Note: the PDK is modified. The flow below ran on IHP SG13G2 with a modified .lib file, in which the cells' delays, pin capacitances and power were randomly rescaled. The results are therefore not those of the original IHP SG13G2. The other PDK files (.lef, .gds, wire RC) are unchanged.

$ cat config.mk
export PLATFORM = ihp-sg13g2
export DESIGN_NAME = fetch_decode
export DESIGN_NICKNAME = d
export VERILOG_FILES = /design/src/rtl/fetch_decode.sv
export SDC_FILE = /design/constraint.sdc
export NUM_CORES = 1
export LEC_CHECK = 0
export ABC_AREA = 1
export BUFFER_PORTS_ARGS = -buffer_cell sg13g2_buf_2
export CAP_MARGIN = 20
export CORE_AREA = 20 20 142 145
export DETAILED_ROUTE_END_ITERATION = 8
export DIE_AREA = 0 0 162 165
export GPL_ROUTABILITY_DRIVEN = 0
export GPL_TIMING_DRIVEN = 0
export LIB_FILES = /design/modified/sg13g2_stdcell_typ_1p20V_25C.lib
export SLEW_MARGIN = 15
export SYNTH_ARGS = -nofsm -noshare
export SYNTH_HDL_FRONTEND = slang
export SYNTH_SLANG_ARGS = --single-unit
$ cat constraint.sdc
create_clock -name clk -period 2 [get_ports clk]
set_input_delay 0.2 -clock clk [delete_from_list [all_inputs] [get_ports clk]]
set_output_delay 0.2 -clock clk [all_outputs]
set_load 0.05 [all_outputs]
$ cat src/rtl/fetch_decode.sv
// Instruction fetch/decode sequencer: drives the ROM address, registers the returned
// word, splits it into datapath control fields and handles LRLI, branches and stalls.
module fetch_decode #(
  parameter int PC_W = 8,
  parameter int IW   = 16
) (
  input  logic            clk,
  input  logic            rst,
  input  logic [IW-1:0]   instr_in,
  input  logic            stall,
  input  logic            branch_en,
  input  logic [PC_W-1:0] branch_target,
  output logic [PC_W-1:0] pc,
  output logic            valid,
  output logic [1:0]      cls,
  output logic [4:0]      opcode,
  output logic            imm_form,
  output logic [2:0]      da,
  output logic [2:0]      aa,
  output logic [2:0]      ba,
  output logic [8:0]      imm,
  output logic [IW-1:0]   const_word,
  output logic            two_word
);

  typedef enum logic {FETCH = 1'b0, EXT = 1'b1} state_t;

  state_t state, state_next;

  // Handshake: there is no ready; valid is a one-cycle strobe per instruction unless
  // stall holds every output, in which case the same instruction stays presented.

  logic [1:0]      dec_cls;
  logic [4:0]      dec_opcode;
  logic            dec_imm_form;
  logic [2:0]      dec_da, dec_aa, dec_ba;
  logic [8:0]      dec_imm;
  logic            is_lrli;

  logic [PC_W-1:0] pc_n;
  logic            valid_n;
  logic [1:0]      cls_n;
  logic [4:0]      opcode_n;
  logic            imm_form_n;
  logic [2:0]      da_n, aa_n, ba_n;
  logic [8:0]      imm_n;
  logic [IW-1:0]   const_word_n;
  logic            two_word_n;

  // Field split of the incoming ROM word.
  always_comb begin
    dec_cls      = instr_in[15:14];
    dec_opcode   = 5'd0;
    dec_imm_form = 1'b0;
    dec_da       = 3'd0;
    dec_aa       = 3'd0;
    dec_ba       = 3'd0;
    dec_imm      = 9'd0;
    case (instr_in[15:14])
      2'b11: begin
        dec_opcode   = {3'b000, instr_in[13:12]};
        dec_da       = instr_in[11:9];
        dec_imm      = instr_in[8:0];
        dec_imm_form = 1'b1;
      end
      2'b01: begin
        dec_opcode = instr_in[13:9];
        dec_da     = instr_in[8:6];
        dec_aa     = instr_in[5:3];
        dec_ba     = instr_in[2:0];
      end
      default: begin
        if (instr_in[15:14] == 2'b00 || instr_in[13]) begin
          dec_opcode   = {2'b00, instr_in[13:11]};
          dec_da       = instr_in[10:8];
          dec_imm      = {1'b0, instr_in[7:0]};
          dec_imm_form = 1'b1;
        end else begin
          dec_opcode = instr_in[13:9];
          dec_da     = instr_in[8:6];
          dec_aa     = instr_in[5:3];
          dec_ba     = instr_in[2:0];
        end
      end
    endcase
  end

  assign is_lrli = (instr_in[15:14] == 2'b10) && (instr_in[13:9] == 5'b00010);

  always_ff @(posedge clk or posedge rst) begin
    if (rst) state <= FETCH;
    else     state <= state_next;
  end

  always_comb begin
    state_next = state;
    if (branch_en) begin
      state_next = FETCH;
    end else if (!stall) begin
      case (state)
        FETCH:   state_next = is_lrli ? EXT : FETCH;
        EXT:     state_next = FETCH;
        default: state_next = FETCH;
      endcase
    end
  end

  // Next values of the registered outputs; default is to hold.
  always_comb begin
    pc_n         = pc;
    valid_n      = valid;
    cls_n        = cls;
    opcode_n     = opcode;
    imm_form_n   = imm_form;
    da_n         = da;
    aa_n         = aa;
    ba_n         = ba;
    imm_n        = imm;
    const_word_n = const_word;
    two_word_n   = two_word;
    if (branch_en) begin
      pc_n    = branch_target;
      valid_n = 1'b0;
    end else if (!stall) begin
      pc_n = pc + {{(PC_W-1){1'b0}}, 1'b1};
      if (state == FETCH) begin
        cls_n        = dec_cls;
        opcode_n     = dec_opcode;
        imm_form_n   = dec_imm_form;
        da_n         = dec_da;
        aa_n         = dec_aa;
        ba_n         = dec_ba;
        imm_n        = dec_imm;
        valid_n      = !is_lrli;
        const_word_n = '0;
        two_word_n   = 1'b0;
      end else begin
        const_word_n = instr_in;
        valid_n      = 1'b1;
        two_word_n   = 1'b1;
      end
    end
  end

  always_ff @(posedge clk or posedge rst) begin
    if (rst) begin
      pc         <= '0;
      valid      <= 1'b0;
      cls        <= 2'd0;
      opcode     <= 5'd0;
      imm_form   <= 1'b0;
      da         <= 3'd0;
      aa         <= 3'd0;
      ba         <= 3'd0;
      imm        <= 9'd0;
      const_word <= '0;
      two_word   <= 1'b0;
    end else begin
      pc         <= pc_n;
      valid      <= valid_n;
      cls        <= cls_n;
      opcode     <= opcode_n;
      imm_form   <= imm_form_n;
      da         <= da_n;
      aa         <= aa_n;
      ba         <= ba_n;
      imm        <= imm_n;
      const_word <= const_word_n;
      two_word   <= two_word_n;
    end
  end

endmodule

$ cat ihp-sg13g2_excerpts/config.mk
# Some lines of ihp-sg13g2/config.mk
# The design's config.mk overrides what is set with ?=.
export DONT_USE_CELLS += \
sg13g2_lgcp_1 \
sg13g2_sighold \
sg13g2_slgcp_1 \
sg13g2_dfrbp_2
export IO_PLACER_V ?= Metal2
export IO_PLACER_H ?= Metal3
export MIN_ROUTING_LAYER    ?= Metal2
export MAX_ROUTING_LAYER    ?= Metal5
$ cat ihp-sg13g2_excerpts/tech.lef
# Some lines of ihp-sg13g2/lef/sg13g2_tech.lef
LAYER Metal1
  TYPE ROUTING ;
  DIRECTION HORIZONTAL ;
  PITCH 0.42 ;
  WIDTH 0.16 ;
END Metal1
LAYER Metal2
  TYPE ROUTING ;
  DIRECTION VERTICAL ;
  PITCH 0.48 ;
  WIDTH 0.20 ;
END Metal2
LAYER Metal3
  TYPE ROUTING ;
  DIRECTION HORIZONTAL ;
  PITCH 0.42 ;
  WIDTH 0.20 ;
END Metal3
LAYER Metal4
  TYPE ROUTING ;
  DIRECTION VERTICAL ;
  PITCH 0.48 ;
  WIDTH 0.20 ;
END Metal4
LAYER Metal5
  TYPE ROUTING ;
  DIRECTION HORIZONTAL ;
  PITCH 0.42 ;
  WIDTH 0.20 ;
END Metal5
# Some lines of ihp-sg13g2/lef/sg13g2_stdcell.lef
SITE CoreSite
  CLASS CORE ;
  SIZE 0.48 BY 3.78 ;
END CoreSite
$ cat ihp-sg13g2_excerpts/setRC.tcl
# Some lines of ihp-sg13g2/setRC.tcl
# kohm/um and pF/um, for estimates until the routed wires are extracted.
set_layer_rc -layer Metal2 -resistance 2.53519E-03 -capacitance 1.69121E-04
set_layer_rc -layer Metal3 -resistance 1.54329E-03 -capacitance 1.82832E-04
set_layer_rc -layer Metal4 -resistance 6.31424E-04 -capacitance 1.66454E-04
set_layer_rc -layer Metal5 -resistance 6.84051E-04 -capacitance 8.57431E-05
set_wire_rc -signal -resistance 2.07259E-03 -capacitance 1.73072E-04
set_wire_rc -clock -resistance 2.48603E-03 -capacitance 1.44812E-04
$ cat ihp-sg13g2_excerpts/modified/cells.lib
/* modified .lib: these are not the original PDK's values */
/* Excerpt of the modified library that the flow read. Cells: for some kinds of gate, the type with
   the most total area after synthesis of the first run. Some cells of the worst setup path after
   layout of the first run are included. Some of that path's arcs have their delay table, with only
   the index points near the path's slews and loads. Of an arc's conditions, only those that set its
   delay on the path are kept. Further tables are examples, with their first few index points only.
   Other cells, attributes and tables are omitted. */
/* /design/modified/sg13g2_stdcell_typ_1p20V_25C.lib (modified) */
library (sg13g2_stdcell_typ_1p20V_25C) {
  delay_model : table_lookup;
  capacitive_load_unit (1,pf);
  leakage_power_unit : "1pW";
  time_unit : "1ns";
  voltage_unit : "1V";
  nom_voltage : 1.2;
  power_lut_template (POWER_7x7ds1) {
    variable_1 : input_transition_time;
    variable_2 : total_output_net_capacitance;
  }
  lu_table_template (TIMING_DELAY_7x7ds1) {
    variable_1 : input_net_transition;
    variable_2 : total_output_net_capacitance;
  }
  power_lut_template (passive_POWER_7x1ds1) {
    variable_1 : input_transition_time;
  }
  cell (sg13g2_a21o_1) {
    area : 12.7008;
    cell_leakage_power : 297.596;
    pin (X) {
      direction : "output";
      function : "((A1*A2)+B1)";
      max_capacitance : 0.3;
      timing () {
        related_pin : "B1";
        timing_sense : positive_unate;
        timing_type : combinational;
        when : "(A1 * !A2)";
        cell_rise (TIMING_DELAY_7x7ds1) {
          index_1 ("0.0966, 0.174, 0.3294");
          index_2 ("0.001, 0.0234, 0.039");
          values ( \
            "0.0904265, 0.160989, 0.206132", \
            "0.112528, 0.185517, 0.230679", \
            "0.143367, 0.221302, 0.2664" \
          );
        }
      }
    }
    pin (A1) {
      direction : "input";
      capacitance : 0.00317957;
    }
    pin (A2) {
      direction : "input";
      capacitance : 0.00328459;
    }
    pin (B1) {
      direction : "input";
      capacitance : 0.00307901;
    }
  }
  cell (sg13g2_buf_1) {
    area : 7.2576;
    cell_leakage_power : 152.237;
    pin (X) {
      direction : "output";
      function : "A";
      max_capacitance : 0.3;
    }
    pin (A) {
      direction : "input";
      capacitance : 0.00233129;
    }
  }
  cell (sg13g2_buf_4) {
    area : 14.5152;
    pin (X) {
      direction : "output";
      function : "A";
      max_capacitance : 1.2;
      timing () {
        related_pin : "A";
        timing_sense : positive_unate;
        timing_type : combinational;
        cell_fall (TIMING_DELAY_7x7ds1) {
          index_1 ("0.0186, 0.0966, 0.174");
          index_2 ("0.001, 0.0936");
          values ( \
            "0.0618202, 0.12538", \
            "0.0988466, 0.163404", \
            "0.12328, 0.189903" \
          );
        }
      }
    }
    pin (A) {
      direction : "input";
      capacitance : 0.00381321;
    }
  }
  cell (sg13g2_dfrbpq_1) {
    area : 48.9888;
    cell_leakage_power : 1077.19;
    pin (Q) {
      direction : "output";
      function : "IQ";
      max_capacitance : 0.3;
      timing () {
        related_pin : "CLK";
        timing_sense : non_unate;
        timing_type : rising_edge;
        cell_rise (TIMING_DELAY_7x7ds1) {
          index_1 ("0.0186, 0.0966");
          index_2 ("0.001, 0.0234");
          values ( \
            "0.243847, 0.345627", \
            "0.302457, 0.405135" \
          );
        }
      }
    }
    pin (CLK) {
      direction : "input";
      capacitance : 0.00357289;
      internal_power () {
        rise_power (passive_POWER_7x1ds1) {
          index_1 ("0.0186, 0.0966");
          values ( \
            "0.00640714, 0.00618309" \
          );
        }
      }
    }
    pin (D) {
      direction : "input";
      capacitance : 0.00183131;
    }
    pin (RESET_B) {
      direction : "input";
      capacitance : 0.00656179;
    }
    ff (IQ,IQN) {
      clear : "RESET_B'";
      clocked_on : "CLK";
      next_state : "D";
    }
  }
  cell (sg13g2_inv_1) {
    area : 5.4432;
    cell_leakage_power : 66.7834;
    pin (Y) {
      direction : "output";
      function : "!(A)";
      max_capacitance : 0.3;
      timing () {
        related_pin : "A";
        timing_sense : negative_unate;
        timing_type : combinational;
        cell_fall (TIMING_DELAY_7x7ds1) {
          index_1 ("0.0966, 0.174, 0.3294");
          index_2 ("0.001, 0.0234");
          values ( \
            "0.0436526, 0.129635", \
            "0.0554475, 0.167085", \
            "0.0703649, 0.223124" \
          );
        }
      }
    }
    pin (A) {
      direction : "input";
      capacitance : 0.0040431;
    }
  }
  cell (sg13g2_nand2_1) {
    area : 7.2576;
    cell_leakage_power : 117.806;
    pin (Y) {
      direction : "output";
      function : "!(A*B)";
      max_capacitance : 0.3;
      timing () {
        related_pin : "A";
        timing_sense : negative_unate;
        timing_type : combinational;
        cell_rise (TIMING_DELAY_7x7ds1) {
          index_1 ("0.0186, 0.0966, 0.174");
          index_2 ("0.001, 0.0234, 0.039");
          values ( \
            "0.0224908, 0.0859917, 0.128795", \
            "0.0432685, 0.128218, 0.172548", \
            "0.0536375, 0.161675, 0.2113" \
          );
        }
      }
      internal_power () {
        related_pin : "B";
        rise_power (POWER_7x7ds1) {
          index_1 ("0.0186, 0.0966");
          index_2 ("0.001, 0.0234, 0.039");
          values ( \
            "0.00151534, 0.00162995, 0.00161078", \
            "0.00139683, 0.0015242, 0.00152824" \
          );
        }
      }
    }
    pin (A) {
      direction : "input";
      capacitance : 0.00320338;
    }
    pin (B) {
      direction : "input";
      capacitance : 0.00330571;
    }
  }
  cell (sg13g2_nor3_1) {
    area : 9.072;
    cell_leakage_power : 138.823;
    pin (Y) {
      direction : "output";
      function : "!(A+B+C)";
      max_capacitance : 0.3;
      timing () {
        related_pin : "C";
        timing_sense : negative_unate;
        timing_type : combinational;
        cell_rise (TIMING_DELAY_7x7ds1) {
          index_1 ("0.0966, 0.174, 0.3294");
          index_2 ("0.001, 0.0234, 0.039");
          values ( \
            "0.109501, 0.390888, 0.578784", \
            "0.132065, 0.432436, 0.619903", \
            "0.163619, 0.514382, 0.707891" \
          );
        }
      }
    }
    pin (A) {
      direction : "input";
      capacitance : 0.00364329;
    }
    pin (B) {
      direction : "input";
      capacitance : 0.00365693;
    }
    pin (C) {
      direction : "input";
      capacitance : 0.0035075;
    }
  }
  cell (sg13g2_o21ai_1) {
    area : 9.072;
    cell_leakage_power : 159.566;
    pin (Y) {
      direction : "output";
      function : "!((A1+A2)*B1)";
      max_capacitance : 0.3;
      timing () {
        related_pin : "A1";
        timing_sense : negative_unate;
        timing_type : combinational;
        cell_rise (TIMING_DELAY_7x7ds1) {
          index_1 ("0.0186, 0.0966");
          index_2 ("0.001, 0.0234");
          values ( \
            "0.0875624, 0.292951", \
            "0.124906, 0.335402" \
          );
        }
      }
      internal_power () {
        related_pin : "B1";
        rise_power (POWER_7x7ds1) {
          index_1 ("0.0186, 0.0966, 0.174");
          index_2 ("0.001, 0.0234, 0.039");
          values ( \
            "0.00112199, 0.00146223, 0.00145718", \
            "0.00102038, 0.00130586, 0.00133168", \
            "0.00111862, 0.00121003, 0.00130036" \
          );
        }
      }
    }
    pin (A1) {
      direction : "input";
      capacitance : 0.00485503;
    }
    pin (A2) {
      direction : "input";
      capacitance : 0.00481046;
    }
    pin (B1) {
      direction : "input";
      capacitance : 0.00462187;
    }
  }
  cell (sg13g2_xor2_1) {
    area : 14.5152;
    cell_leakage_power : 328.974;
    pin (X) {
      direction : "output";
      function : "(A^B)";
      max_capacitance : 0.3;
      timing () {
        related_pin : "A";
        timing_sense : non_unate;
        timing_type : combinational;
        cell_rise (TIMING_DELAY_7x7ds1) {
          index_1 ("0.0186, 0.0966, 0.174");
          index_2 ("0.001, 0.0234, 0.039");
          values ( \
            "0.0745823, 0.242147, 0.356912", \
            "0.110921, 0.284184, 0.399322", \
            "0.13316, 0.31957, 0.435672" \
          );
        }
      }
    }
    pin (A) {
      direction : "input";
      capacitance : 0.00666451;
    }
    pin (B) {
      direction : "input";
      capacitance : 0.00595731;
    }
  }
}
The following results are with the modified .lib, not the original.
==> Yosys cells after proc, flatten, opt, wreduce, memory -nomap -nowiden <==
Cells that the tools add are included.
{ "totals": {"output_inout_bits": 52, "in_bits": 28, "ff_bits": 53} }
{ "op_classes": {"n_addsub": 1, "n_bitwise": 3, "eq_ne": 5, "n_reduce_logical": 6, "mux": 23} }
{ "ops": {"columns": ["op", "n"], "rows": [
  ["8-bit two-way mux", 3],
  ["3-bit case mux with 2 select lines", 3],
  ["9-bit case mux with 2 select lines", 1],
  ["16-bit two-way mux", 1],
  ["5-bit case mux with 2 select lines", 1],
  ["3-bit two-way mux", 3],
  ["8-bit by 1-bit adder with 8-bit output, second input constant", 1],
  ["1-bit two-way mux", 8],
  ["5-bit by 2-bit == test with 1-bit output, second input constant", 1],
  ["5-bit two-way mux", 1],
  ["2-bit == test, second input constant", 2],
  ["1-bit case mux with 2 select lines", 2],
  ["1-bit NOT", 3],
  ["3-bit AND reduction", 1],
  ["2-bit by 1-bit == test with 1-bit output, second input constant", 1],
  ["2-bit zero test", 1],
  ["2-bit by 1-bit inequality test with 1-bit output, second input constant", 1],
  ["2-bit AND reduction", 1],
  ["1-bit logical AND", 1],
  ["1-bit zero test", 1],
  ["1-bit logical OR", 1]
]} }

==> Depth between registers and ports, before layout <==
Gate-level depths: netlist of the first run.
{ "depth": {"word_depth": 6, "ltp_mapped": 9, "depth_no_buf": 9} }

==> Worst setup path after synthesis of the first run <==
Ideal clock, no wire load.
{ "synth_path": {"path_kind": "register to register", "from": "register pc[0]", "to": "register pc[6]", "path_buffers": 0, "setup_slack_ns": 0.560, "setup_time_ns": 0.187, "synth_period_minus_slack_ns": 1.440, "t_arrival_ns": 1.254, "required_ns": 1.813, "path_stages_with_launch": 7, "cell_sequence": "dfrbpq_1 -> nand4_1 -> nor2_1 -> nand2_1 -> nand2_1 -> nand3_1 -> nand2b_1"} }
{ "synth_between": {"elab_chain_cells": 3} }
{ "synth_rtl": {"columns": ["item", "line", "text"], "rows": [
  ["from (decl)", "13", "output logic [PC_W-1:0] pc,"],
  ["from (signal assigned)", "159", "pc <= pc_n;"],
  ["8-bit by 1-bit adder with 8-bit output", "125", "pc_n = pc + {{(PC_W-1){1'b0}}, 1'b1};"],
  ["8-bit two-way mux", "124", "end else if (!stall) begin"],
  ["8-bit two-way mux", "121", "if (branch_en) begin"]
]} }
No other way between the ends. The select of a mux whose other input is x is not followed.
A chain may end at the register's enable or synchronous reset.

==> Final worst setup path of the first run <==
{ "layout_path": {"from": "input port branch_en", "to": "register const_word[1]"} }
{ "layout_between": {"elab_chain_cells": 2} }
{ "layout_rtl": {"columns": ["item", "line", "text"], "rows": [
  ["from (decl)", "11", "input logic branch_en,"],
  ["1-bit NOT (no source line)", null, null],
  ["2-bit AND reduction (no source line)", null, null],
  ["to (signal assigned)", "168", "const_word <= const_word_n;"],
  ["to (decl)", "22", "output logic [IW-1:0] const_word,"]
]} }
No other way between the ends.

==> Use of the excerpt's cells after synthesis of the first run <==
{ "synth_cells_by_type": {"columns": ["lib_cell", "n", "area_um2"], "rows": [
  ["dfrbpq_1", 53, 2596.4],
  ["nand2_1", 53, 384.7],
  ["o21ai_1", 26, 235.9],
  ["inv_1", 39, 212.3],
  ["a21o_1", 15, 190.5],
  ["nor3_1", 14, 127.0],
  ["buf_1", 6, 43.5],
  ["buf_4", 1, 14.5],
  ["xor2_1", 1, 14.5],
  ["types not in the excerpt (14)", 53, 517.0],
  ["total", 261, 4336.3]
]} }

==> Worst setup path after layout of the first run, arc by arc <==
Extracted parasitics: loads include the wires, and delays are computed at the effective capacitance, not at the whole load.
{ "layout_path_start": {"path_kind": "input to register", "input_arrival_ns": 0.2000} }
{ "layout_arcs": {"columns": ["lib_cell", "pins", "edges", "input_wire_delay_ns", "input_transition_ns", "fanout", "output_load_pF", "cell_delay_ns"], "rows": [
  ["buf_4", "A -> X", "fall -> fall", 0.0001, 0.0002, 3, 0.0126, 0.0610],
  ["buf_1", "A -> X", "fall -> fall", 0.0001, 0.0235, 8, 0.0397, 0.1448],
  ["nor2_2", "A -> Y", "fall -> rise", 0.0003, 0.1263, 8, 0.0449, 0.2878],
  ["inv_1", "A -> Y", "rise -> fall", 0.0011, 0.2746, 3, 0.0137, 0.1436],
  ["buf_1", "A -> X", "fall -> fall", 0.0000, 0.1090, 8, 0.0386, 0.1776],
  ["buf_1", "A -> X", "fall -> fall", 0.0005, 0.1236, 3, 0.0184, 0.1353],
  ["buf_1", "A -> X", "fall -> fall", 0.0001, 0.0660, 8, 0.0460, 0.1771],
  ["nor3_1", "C -> Y", "fall -> rise", 0.0010, 0.1457, 1, 0.0068, 0.1997],
  ["a21o_1", "B1 -> X", "rise -> rise", 0.0001, 0.1851, 1, 0.0036, 0.1231]
]} }
{ "layout_path_end": {"t_arrival_ns": 1.6536, "required_ns": 2.0640, "setup_slack_ns": 0.4104} }

The following results are with the modified .lib, not the original.
==> flow_summary.yaml, run 1 <==
finish:
  fin_cells: 370
  final_cell_mix: "buf_2 (79), nand2_1 (53), dfrbpq_1 (53)"
  drive_gt1_frac: 0.2622
  final_cell_area_mm2: 0.005356
  fillers: 976
  mostFrequentLayoutCell: "buf_2"
  area_growth_syn_to_layout_pct: 23.51
  fin_nets: 397
  antennaDiodeCount: 0
detailed_routing:
  vias: 2133
  wl_per_cell_um: 27.84
  routed_via_density: 5.765
  drt_iter0_drc: 80
  wl_um: 10300
  firstDrtPassIters: 4
  drcViolationCount: 0
  postRouteAntennaNets: 0
timing:
  skew_ns: 0.004328
  fin_crit_ns: 1.590
  slew_headroom: 0.8829
  finalMaxSlewViolations: 0
  setup_viol: 0
  worst_slew_pin_slew_ns: 0.2936
  hold_ws_ns: 0.1709
  period_share: 0.7948
  final-hold-violation-count: 0
  fanout_violations: 0
  fin_ws_ns: 0.4105
  rsz0062_at_grt: "false"
  max_freq_mhz: 629.1
synth:
  syn-cell-area_mm2: 0.004336
  synthSimpleGateAreaFrac: 0.2004
  ys_seq_area_frac: 0.5988
  synth_comb_area_leader: "simple AND/OR/NAND/NOR gates"
  synthMuxAreaShare: 0
  synth.ff_latch_count: 53
  synth_xor_area_frac: 0.003347
  yosys_warnings: 1
  synth_nets: 289
  synth_compound_area_frac: 0.1314
  synth_cell_types: 23
  synth_area_per_cell_um2: 16.61
  netlist_instances: 261
status:
  status: "completed"
placement:
  portBuffers: 78
  dp_slack_ns: 0.1722
  postPlaceCellArea_mm2: 0.005182
  dpl.cell_count: 358
  dpl.hpwl_um: 8370
clocking:
  postCtsSetupBuffers: 0
  clk_pin_slew_ns: 0.06
  cts_tree: "built"
  root_buffer: "buf_4"
  cts-buffers-inserted: 9
  cts_buffer_depth: 2
  clock_latency_ns: 0.24
  postCtsHoldBufs: 0
  cts_resized: 0
  clock-sinks: 53
  htreeDepth: 3
die:
  die_area_mm2: 0.02673
  core_mm2: 0.01469
  num_rows: 32
  start_util: 0.2952
  nWellTaps: 0
  pin_count: 80
  fp.dieW_um: 162
  die_h_um: 165
grt:
  grt_max_degree: 9
  grt_pass1_vias: 2252
  grt_antenna_before_repair: 0
  grt_overflow: 0
  grt_pass1_wl_um: 15310
  grt_usage: 0.05317
power_and_ir_drop:
  power_density_mw_per_mm2: 323.8
  power.leakage_nw: 1116
  vdd_drop_max_v: 0.002522
setup_path:
  end_kind: "flop"
  critPathMaxFanout: 8
  criticalPathCategory: "in -> reg"
  crit_arrival_ns: 1.65
  startpoint_type: "input port"
  worstPathRequired_ns: 2.06
worst_hold_path:
  hold_class: "in -> reg"
flow_run:
  max_cap_viol_count: 0
==> cell families after synthesis <==
group / Yosys count
AO/OA/AOI/OAI: 54
flip-flops: 53
buffers and inverters: 48
AND/OR/NAND/NOR: 105
XOR/XNOR: 1
==> layout make-up <==
cell class / instances / area (um^2) / area share
sequential: 53 / 2596 / 0.4848
multi-input combinational: 160 / 1453 / 0.2713
timing repair buffer: 97 / 845.5 / 0.1579
inverter: 40 / 219.5 / 0.04099
clock buffer: 12 / 174.2 / 0.03252
buffer: 8 / 67.13 / 0.01253
==> worst max-delay path, stage by stage <==
cell and delay [ns]:
buf_4 0.06, buf_1 0.14, nor2_2 0.29, inv_1 0.14
buf_1 0.18, buf_1 0.14, buf_1 0.18, nor3_1 0.20
a21o_1 0.12
==> cells in the mapped netlist <==
cell type / number / share of area
nor2_2: 2 / 0.0050
nand4_1: 3 / 0.0075
buf_1: 6 / 0.010
buf_4: 1 / 0.0033
nand2b_1: 5 / 0.010
nor2_1: 5 / 0.0084
a221oi_1: 4 / 0.013
a21o_1: 15 / 0.044
nor3_1: 14 / 0.029
a21oi_1: 7 / 0.015
nor4_1: 3 / 0.0075
nand3_1: 16 / 0.033
nand3b_1: 1 / 0.0029
buf_2: 1 / 0.0021
nand2_2: 2 / 0.0050
o21ai_1: 26 / 0.054
nand2_1: 53 / 0.089
dfrbpq_1: 53 / 0.60
nor2b_1: 1 / 0.0021
xor2_1: 1 / 0.0033
inv_2: 1 / 0.0017
a22oi_1: 2 / 0.0050
inv_1: 39 / 0.049
==> through the flow <==
stage | setup TNS [ns] | power [mW] | utilization
floorplan | 0 | 1.171 | -
global placement | -22.21 | 1.290 | 0.3434
detailed placement | 0 | 1.301 | 0.3528
CTS | 0 | 1.753 | 0.3646
global route | 0 | 1.818 | 0.3646
finish | 0 | 1.734 | 0.3646
==> sequential cells by signal (all words and copies together) (netlist names) <==
| register | count |
|---|---|
| cls | 2 |
| ba | 3 |
| state | 1 |
| two_word | 1 |
| opcode | 5 |
| const_word | 16 |
| da | 3 |
| aa | 3 |
| imm_form | 1 |
| pc | 8 |
| valid | 1 |
| imm | 9 |
==> final timing paths <==
| kind | startpoint | endpoint | slack [ns] | cells past startpoint |
|---|---|---|---|---|
| worst max-delay path | branch_en | const_word[1]$_DFFE_PP0P_ | 0.41 | 9 |
| worst min-delay path | instr_in[4] | aa[1]$_DFFE_PP0P_ | 0.17 | 3 |
| worst max register to register | state$_DFFE_PP0P_ | ba[2]$_DFFE_PP0P_ | 0.42 | 7 |
| worst min register to register | opcode[0]$_DFFE_PP0P_ | opcode[0]$_DFFE_PP0P_ | 0.43 | 2 |
| max in group asynchronous | rst | ba[2]$_DFFE_PP0P_ | 0.94 | 5 |
| min in group asynchronous | rst | imm[2]$_DFFE_PP0P_ | 0.39 | 3 |
==> per-layer routing <==
layer | global-route usage | vias up | wire length [um]
Metal1 | - | 1116 | -
Metal5 | 0 | - | 0
Metal2 | 0.1385 | 983 | 5786
Metal4 | 0.001749 | 0 | 165
Metal3 | 0.08027 | 34 | 4349
==> power breakdown <==
group          internal, mW  switching [mW]  total, mW
logic                0.0840           0.278      0.362
registers             0.884          0.0376      0.922
clock network         0.187           0.262      0.451
Note: power is estimated with default switching activity, not from simulation.
==> inputs of run 2 (changes only) <==
==> constraint.sdc (replaced) <==
create_clock -name clk -period 1.6 [get_ports clk]
set_input_delay 0.16 -clock clk [delete_from_list [all_inputs] [get_ports clk]]
set_output_delay 0.16 -clock clk [all_outputs]
set_load 0.05 [all_outputs]
The following results are with the modified .lib, not the original.
==> flow_summary.yaml, run 2 (same netlist as run 1, synthesis figures left out) <==
finish:
  multi_input_area_mm2: 0.001453
  seqCellArea_mm2: 0.002596
  fin_nets: 402
  antennaDiodeCount: 0
  fin_cells: 375
  biggestRegsByFlops: "const_word (16), imm (9), pc (8)"
  drive_gt1_frac: 0.2720
  utilization: 0.3687
  fillers: 984
  mostFrequentLayoutCell: "buf_2"
  largest_reg_flops: 16
  final_cell_mix: "buf_2 (81), nand2_1 (53), dfrbpq_1 (53)"
  area_growth_syn_to_layout_pct: 24.90
  regMostFlops: "const_word"
grt:
  grt_usage: 0.05325
  grt_pass1_wl_um: 15370
  grt_antenna_before_repair: 0
  grt_max_degree: 9
  grt_overflow: 0
  grt_pass1_vias: 2271
placement:
  dpl.hpwl_um: 8407
  portBuffers: 78
  dpl.cell_count: 358
power_and_ir_drop:
  power_density_mw_per_mm2: 401.0
  power.leakage_nw: 1111
  vdd_drop_max_v: 0.004747
  p_total_mw: 2.172
timing:
  fin_crit_ns: 1.448
  period_share: 0.9049
  finalMaxSlewViolations: 0
  worst_slew_pin_slew_ns: 0.2840
  fanout_violations: 0
  skew_ns: 0.004870
  slew_headroom: 0.8867
  rsz0062_at_grt: "false"
  setup_viol: 0
  max_freq_mhz: 690.7
  final-hold-violation-count: 0
die:
  die_h_um: 165
  core_mm2: 0.01469
  nWellTaps: 0
  num_rows: 32
  start_util: 0.2952
  fp.dieW_um: 162
  pin_count: 80
  die_area_mm2: 0.02673
worst_hold_path:
  hold_class: "in -> reg"
clocking:
  clock-sinks: 53
  htreeDepth: 3
  clock_latency_ns: 0.24
  clk_pin_slew_ns: 0.06
  cts_tree: "built"
  postCtsHoldBufs: 0
  cts_buffer_depth: 2
  root_buffer: "buf_4"
  cts-buffers-inserted: 9
setup_path:
  end_kind: "flop"
  critPathMaxFanout: 7
  criticalPathCategory: "reg -> reg"
  crit_arrival_ns: 1.48
  startpoint_type: "flop"
  worstPathRequired_ns: 1.63
detailed_routing:
  routed_via_density: 5.696
  drcViolationCount: 0
  vias: 2136
  firstDrtPassIters: 4
  wl_per_cell_um: 27.39
  wl_um: 10270
  drt_iter0_drc: 90
  postRouteAntennaNets: 0
flow_run:
  max_cap_viol_count: 0
status:
  status: "completed"
-- run 2: cell types whose count changed in the layout (fill, tap and decap cells not counted), sizes merged --
cell	previous run	this run
buf	117	122
-- run 2: layout make-up --
type                            instances  share of cell area
Timing Repair Buffer                  102              0.1665
Multi-Input combinational cell        160              0.2683
Clock buffer                           12             0.03216
Buffer                                  8             0.01240
Sequential cell                        53              0.4794
Inverter                               40             0.04121
-- run 2: critical path, cell delays in order (launching register included) --
cell and delay (ns):
dfrbpq_1 0.38, inv_2 0.11, nand2_2 0.13, inv_2 0.12
nand2_1 0.12, nor2_2 0.13, buf_8 0.11, nand2_1 0.06
o21ai_1 0.06
-- run 2: path summary, 6_finish.rpt --
kind,from,to,slack (ns),cells past startpoint
max,state$_DFFE_PP0P_,aa[0]$_DFFE_PP0P_,0.15,8
min reg2reg,opcode[0]$_DFFE_PP0P_,opcode[0]$_DFFE_PP0P_,0.43,2
min,instr_in[5],aa[2]$_DFFE_PP0P_,0.13,3
min in group asynchronous,rst,const_word[8]$_DFFE_PP0P_,0.51,4
max reg2reg,state$_DFFE_PP0P_,aa[0]$_DFFE_PP0P_,0.15,8
max in group asynchronous,rst,const_word[3]$_DFFE_PP0P_,0.61,5
-- run 2: timing repair --
item | CTS | global route
gates resized for setup | 0 | 2
endpoints found under the setup margin | 0 | 13
setup buffers | 0 | 5
-- run 2: power breakdown --
| part | switching (mW) | internal (mW) |
|---|---|---|
| sequential | 0.0477 | 1.11 |
| clock | 0.328 | 0.234 |
| combinational | 0.347 | 0.108 |
-- run 2: per-layer routing --
layer	vias to the layer above	routed length, um	global-route usage
Metal1	1131	-	-
Metal2	975	5766	0.1412
Metal3	30	4294	0.07988
Metal4	0	210	0
Metal5	-	0	0
-- run 2: through the flow --
step / setup slack [ns] / hold WS [ns] / instance area, um^2 / TNS (ns)
finish: 0.1522 / 0.1281 / 5416 / 0
global route: 0.03873 / 0.1079 / 5416 / 0
CTS: 0.03823 / 0.1174 / 5358 / 0
detailed placement: -0.1292 / 0.3888 / 5184 / -1.332
global placement: 0.08420 / 0.3856 / 5046 / 0
floorplan: 0.1598 / 0.3013 / 4338 / 0
==> inputs of run 3 (changes only) <==
==> constraint.sdc (replaced) <==
create_clock -name clk -period 1.66 [get_ports clk]
set_input_delay 0.166 -clock clk [delete_from_list [all_inputs] [get_ports clk]]
set_output_delay 0.166 -clock clk [all_outputs]
set_load 0.05 [all_outputs]
The following results are with the modified .lib, not the original.
==> flow_summary.yaml, run 3 (same netlist as run 1, synthesis figures left out) <==
power_and_ir_drop:
  p_total_mw: 2.088
  power.leakage_nw: 1116
  comb_power_share: 0.209
  clockPowerShare: 0.258
  switching_share: 0.3317
  power_switching_uw: 692.5
  seq_power_share: 0.533
  p_int_mw: 1.394
  vdd_drop_max_v: 0.004578
  power_density_mw_per_mm2: 387.8
placement:
  portBuffers: 78
  dp_slack_ns: -0.07521
  dpl.hpwl_um: 8407
  postPlaceCellArea_mm2: 0.005184
finish:
  area_growth_syn_to_layout_pct: 24.14
  regMostFlops: "const_word"
  fillers: 984
  final_cell_mix: "buf_2 (80), nand2_1 (53), dfrbpq_1 (53)"
  final_cell_area_mm2: 0.005383
  largest_reg_flops: 16
  drive_gt1_frac: 0.2695
  seqCellArea_mm2: 0.002596
  fin_nets: 398
  mostFrequentLayoutCell: "buf_2"
  multi_input_area_mm2: 0.001453
  antennaDiodeCount: 0
  utilization: 0.3665
  biggestRegsByFlops: "const_word (16), imm (9), pc (8)"
die:
  pin_count: 80
  start_util: 0.2952
  nWellTaps: 0
  die_area_mm2: 0.02673
  die_h_um: 165
  num_rows: 32
  core_mm2: 0.01469
  fp.dieW_um: 162
detailed_routing:
  drcViolationCount: 0
  drt_iter0_drc: 85
  drt-metal2-wl_um: 5696
  wl_metal3_um: 4273
  wl_um: 10250
  vias: 2117
  routed_via_density: 5.706
  postRouteAntennaNets: 0
  firstDrtPassIters: 4
  metal4RoutedLength_um: 278
  wl_per_cell_um: 27.63
setup_path:
  crit_arrival_ns: 1.55
  r2r_slack_ns: 0.13
  worstPathRequired_ns: 1.68
  crit-reg2reg-capture: "aa[0]$_DFFE_PP0P_"
  criticalPathCategory: "reg -> reg"
  startpoint_type: "flop"
  regToRegStartpoint: "state$_DFFE_PP0P_"
  r2r_cells: 8
  critPathMaxFanout: 7
  end_kind: "flop"
worst_hold_path:
  min_path_cells: 3
  worstHoldEndpoint: "aa[2]$_DFFE_PP0P_"
  hold_class: "in -> reg"
  hold_path_startpoint: "instr_in[5]"
timing:
  hold_ws_ns: 0.1394
  rsz0062_at_grt: "false"
  worst_slew_pin_slew_ns: 0.2828
  fin_crit_ns: 1.530
  period_share: 0.9216
  slew_headroom: 0.8872
  skew_ns: 0.004603
  fin_ws_ns: 0.1301
  final-hold-violation-count: 0
  max_freq_mhz: 653.6
  finalMaxSlewViolations: 0
  fanout_violations: 0
  setup_viol: 0
clocking:
  clk_pin_slew_ns: 0.06
  clock-sinks: 53
  cts-buffers-inserted: 9
  cts_buffer_depth: 2
  cts_tree: "built"
  root_buffer: "buf_4"
  htreeDepth: 3
  clock_latency_ns: 0.24
grt:
  grt_antenna_before_repair: 0
  grt_overflow: 0
  grt_usage: 0.05325
  grt_max_degree: 9
  grt_pass1_wl_um: 15370
  grt_pass1_vias: 2271
status:
  status: "completed"
flow_run:
  max_cap_viol_count: 0
-- run 3: cell types whose count changed in the layout (fill, tap and decap cells not counted) --
| cell | change |
|---|---|
| inv_2 | -1 |
| buf_2 | -1 |
| inv_1 | +1 |
| buf_1 | -3 |
-- run 3: worst max-delay path: stages (launching register included) --
cell and delay, ns:
dfrbpq_1 0.37, inv_1 0.17, nand2_2 0.15, inv_2 0.14
nand2_1 0.12, nor2_2 0.13, buf_8 0.11, nand2_1 0.06
o21ai_1 0.06
-- run 3: how the worst max path moves through the flow --
stage	startpoint	end	slack (ns)	depth (start not counted)
after floorplan	pc[0]$_DFFE_PP0P_	pc[6]$_DFFE_PP0P_	0.22	6
after global placement	rst	imm[0]$_DFFE_PP0P_	0.14	2
after detailed placement	branch_en	const_word[15]$_DFFE_PP0P_	-0.08	9
after CTS	state$_DFFE_PP0P_	aa[0]$_DFFE_PP0P_	0.1	7
after global routing	state$_DFFE_PP0P_	imm[5]$_DFFE_PP0P_	0.007	6
final	state$_DFFE_PP0P_	aa[0]$_DFFE_PP0P_	0.13	8
-- run 3: repair_timing --
action                     CTS  global route
gates resized for setup      0             1
setup buffers                0             1
hold buffers                 0             0
setup endpoints to repair    0             7
-- run 3: layout make-up --
type	count	share of cell area
clock buffers	12	0.03236
flip-flops and latches	53	0.4823
multi-input cells	160	0.2700
plain buffers	8	0.01247
inverters	40	0.04112
repair buffers	98	0.1618
-- run 3: per-stage QoR --
step / setup TNS (ns) / cells
after floorplan: 0 / 261
after global placement: 0 / 339
after detailed placement: -0.5429 / 358
after CTS: 0 / 370
after global routing: 0 / 371
final: 0 / 371
-- run 3: per-layer routing --
| metal | vias up | track usage | share of wire |
|---|---|---|---|
| Metal1 | 1123 | - | - |
| Metal2 | 960 | 0.1412 | 0.56 |
| Metal3 | 34 | 0.07988 | 0.42 |
| Metal4 | 0 | 0 | 0.027 |
| Metal5 | - | 0 | 0 |
-- run 3: power by group through the flow --
| stage | clock network [mW] | logic [mW] | registers (mW) |
|---|---|---|---|
| floorplan | 0 | 0.119 | 1.29 |
| global placement | 0 | 0.426 | 1.12 |
| detailed placement | 0 | 0.439 | 1.13 |
| CTS | 0.557 | 0.441 | 1.11 |
| global route | 0.603 | 0.472 | 1.12 |
| finish | 0.539 | 0.436 | 1.11 |
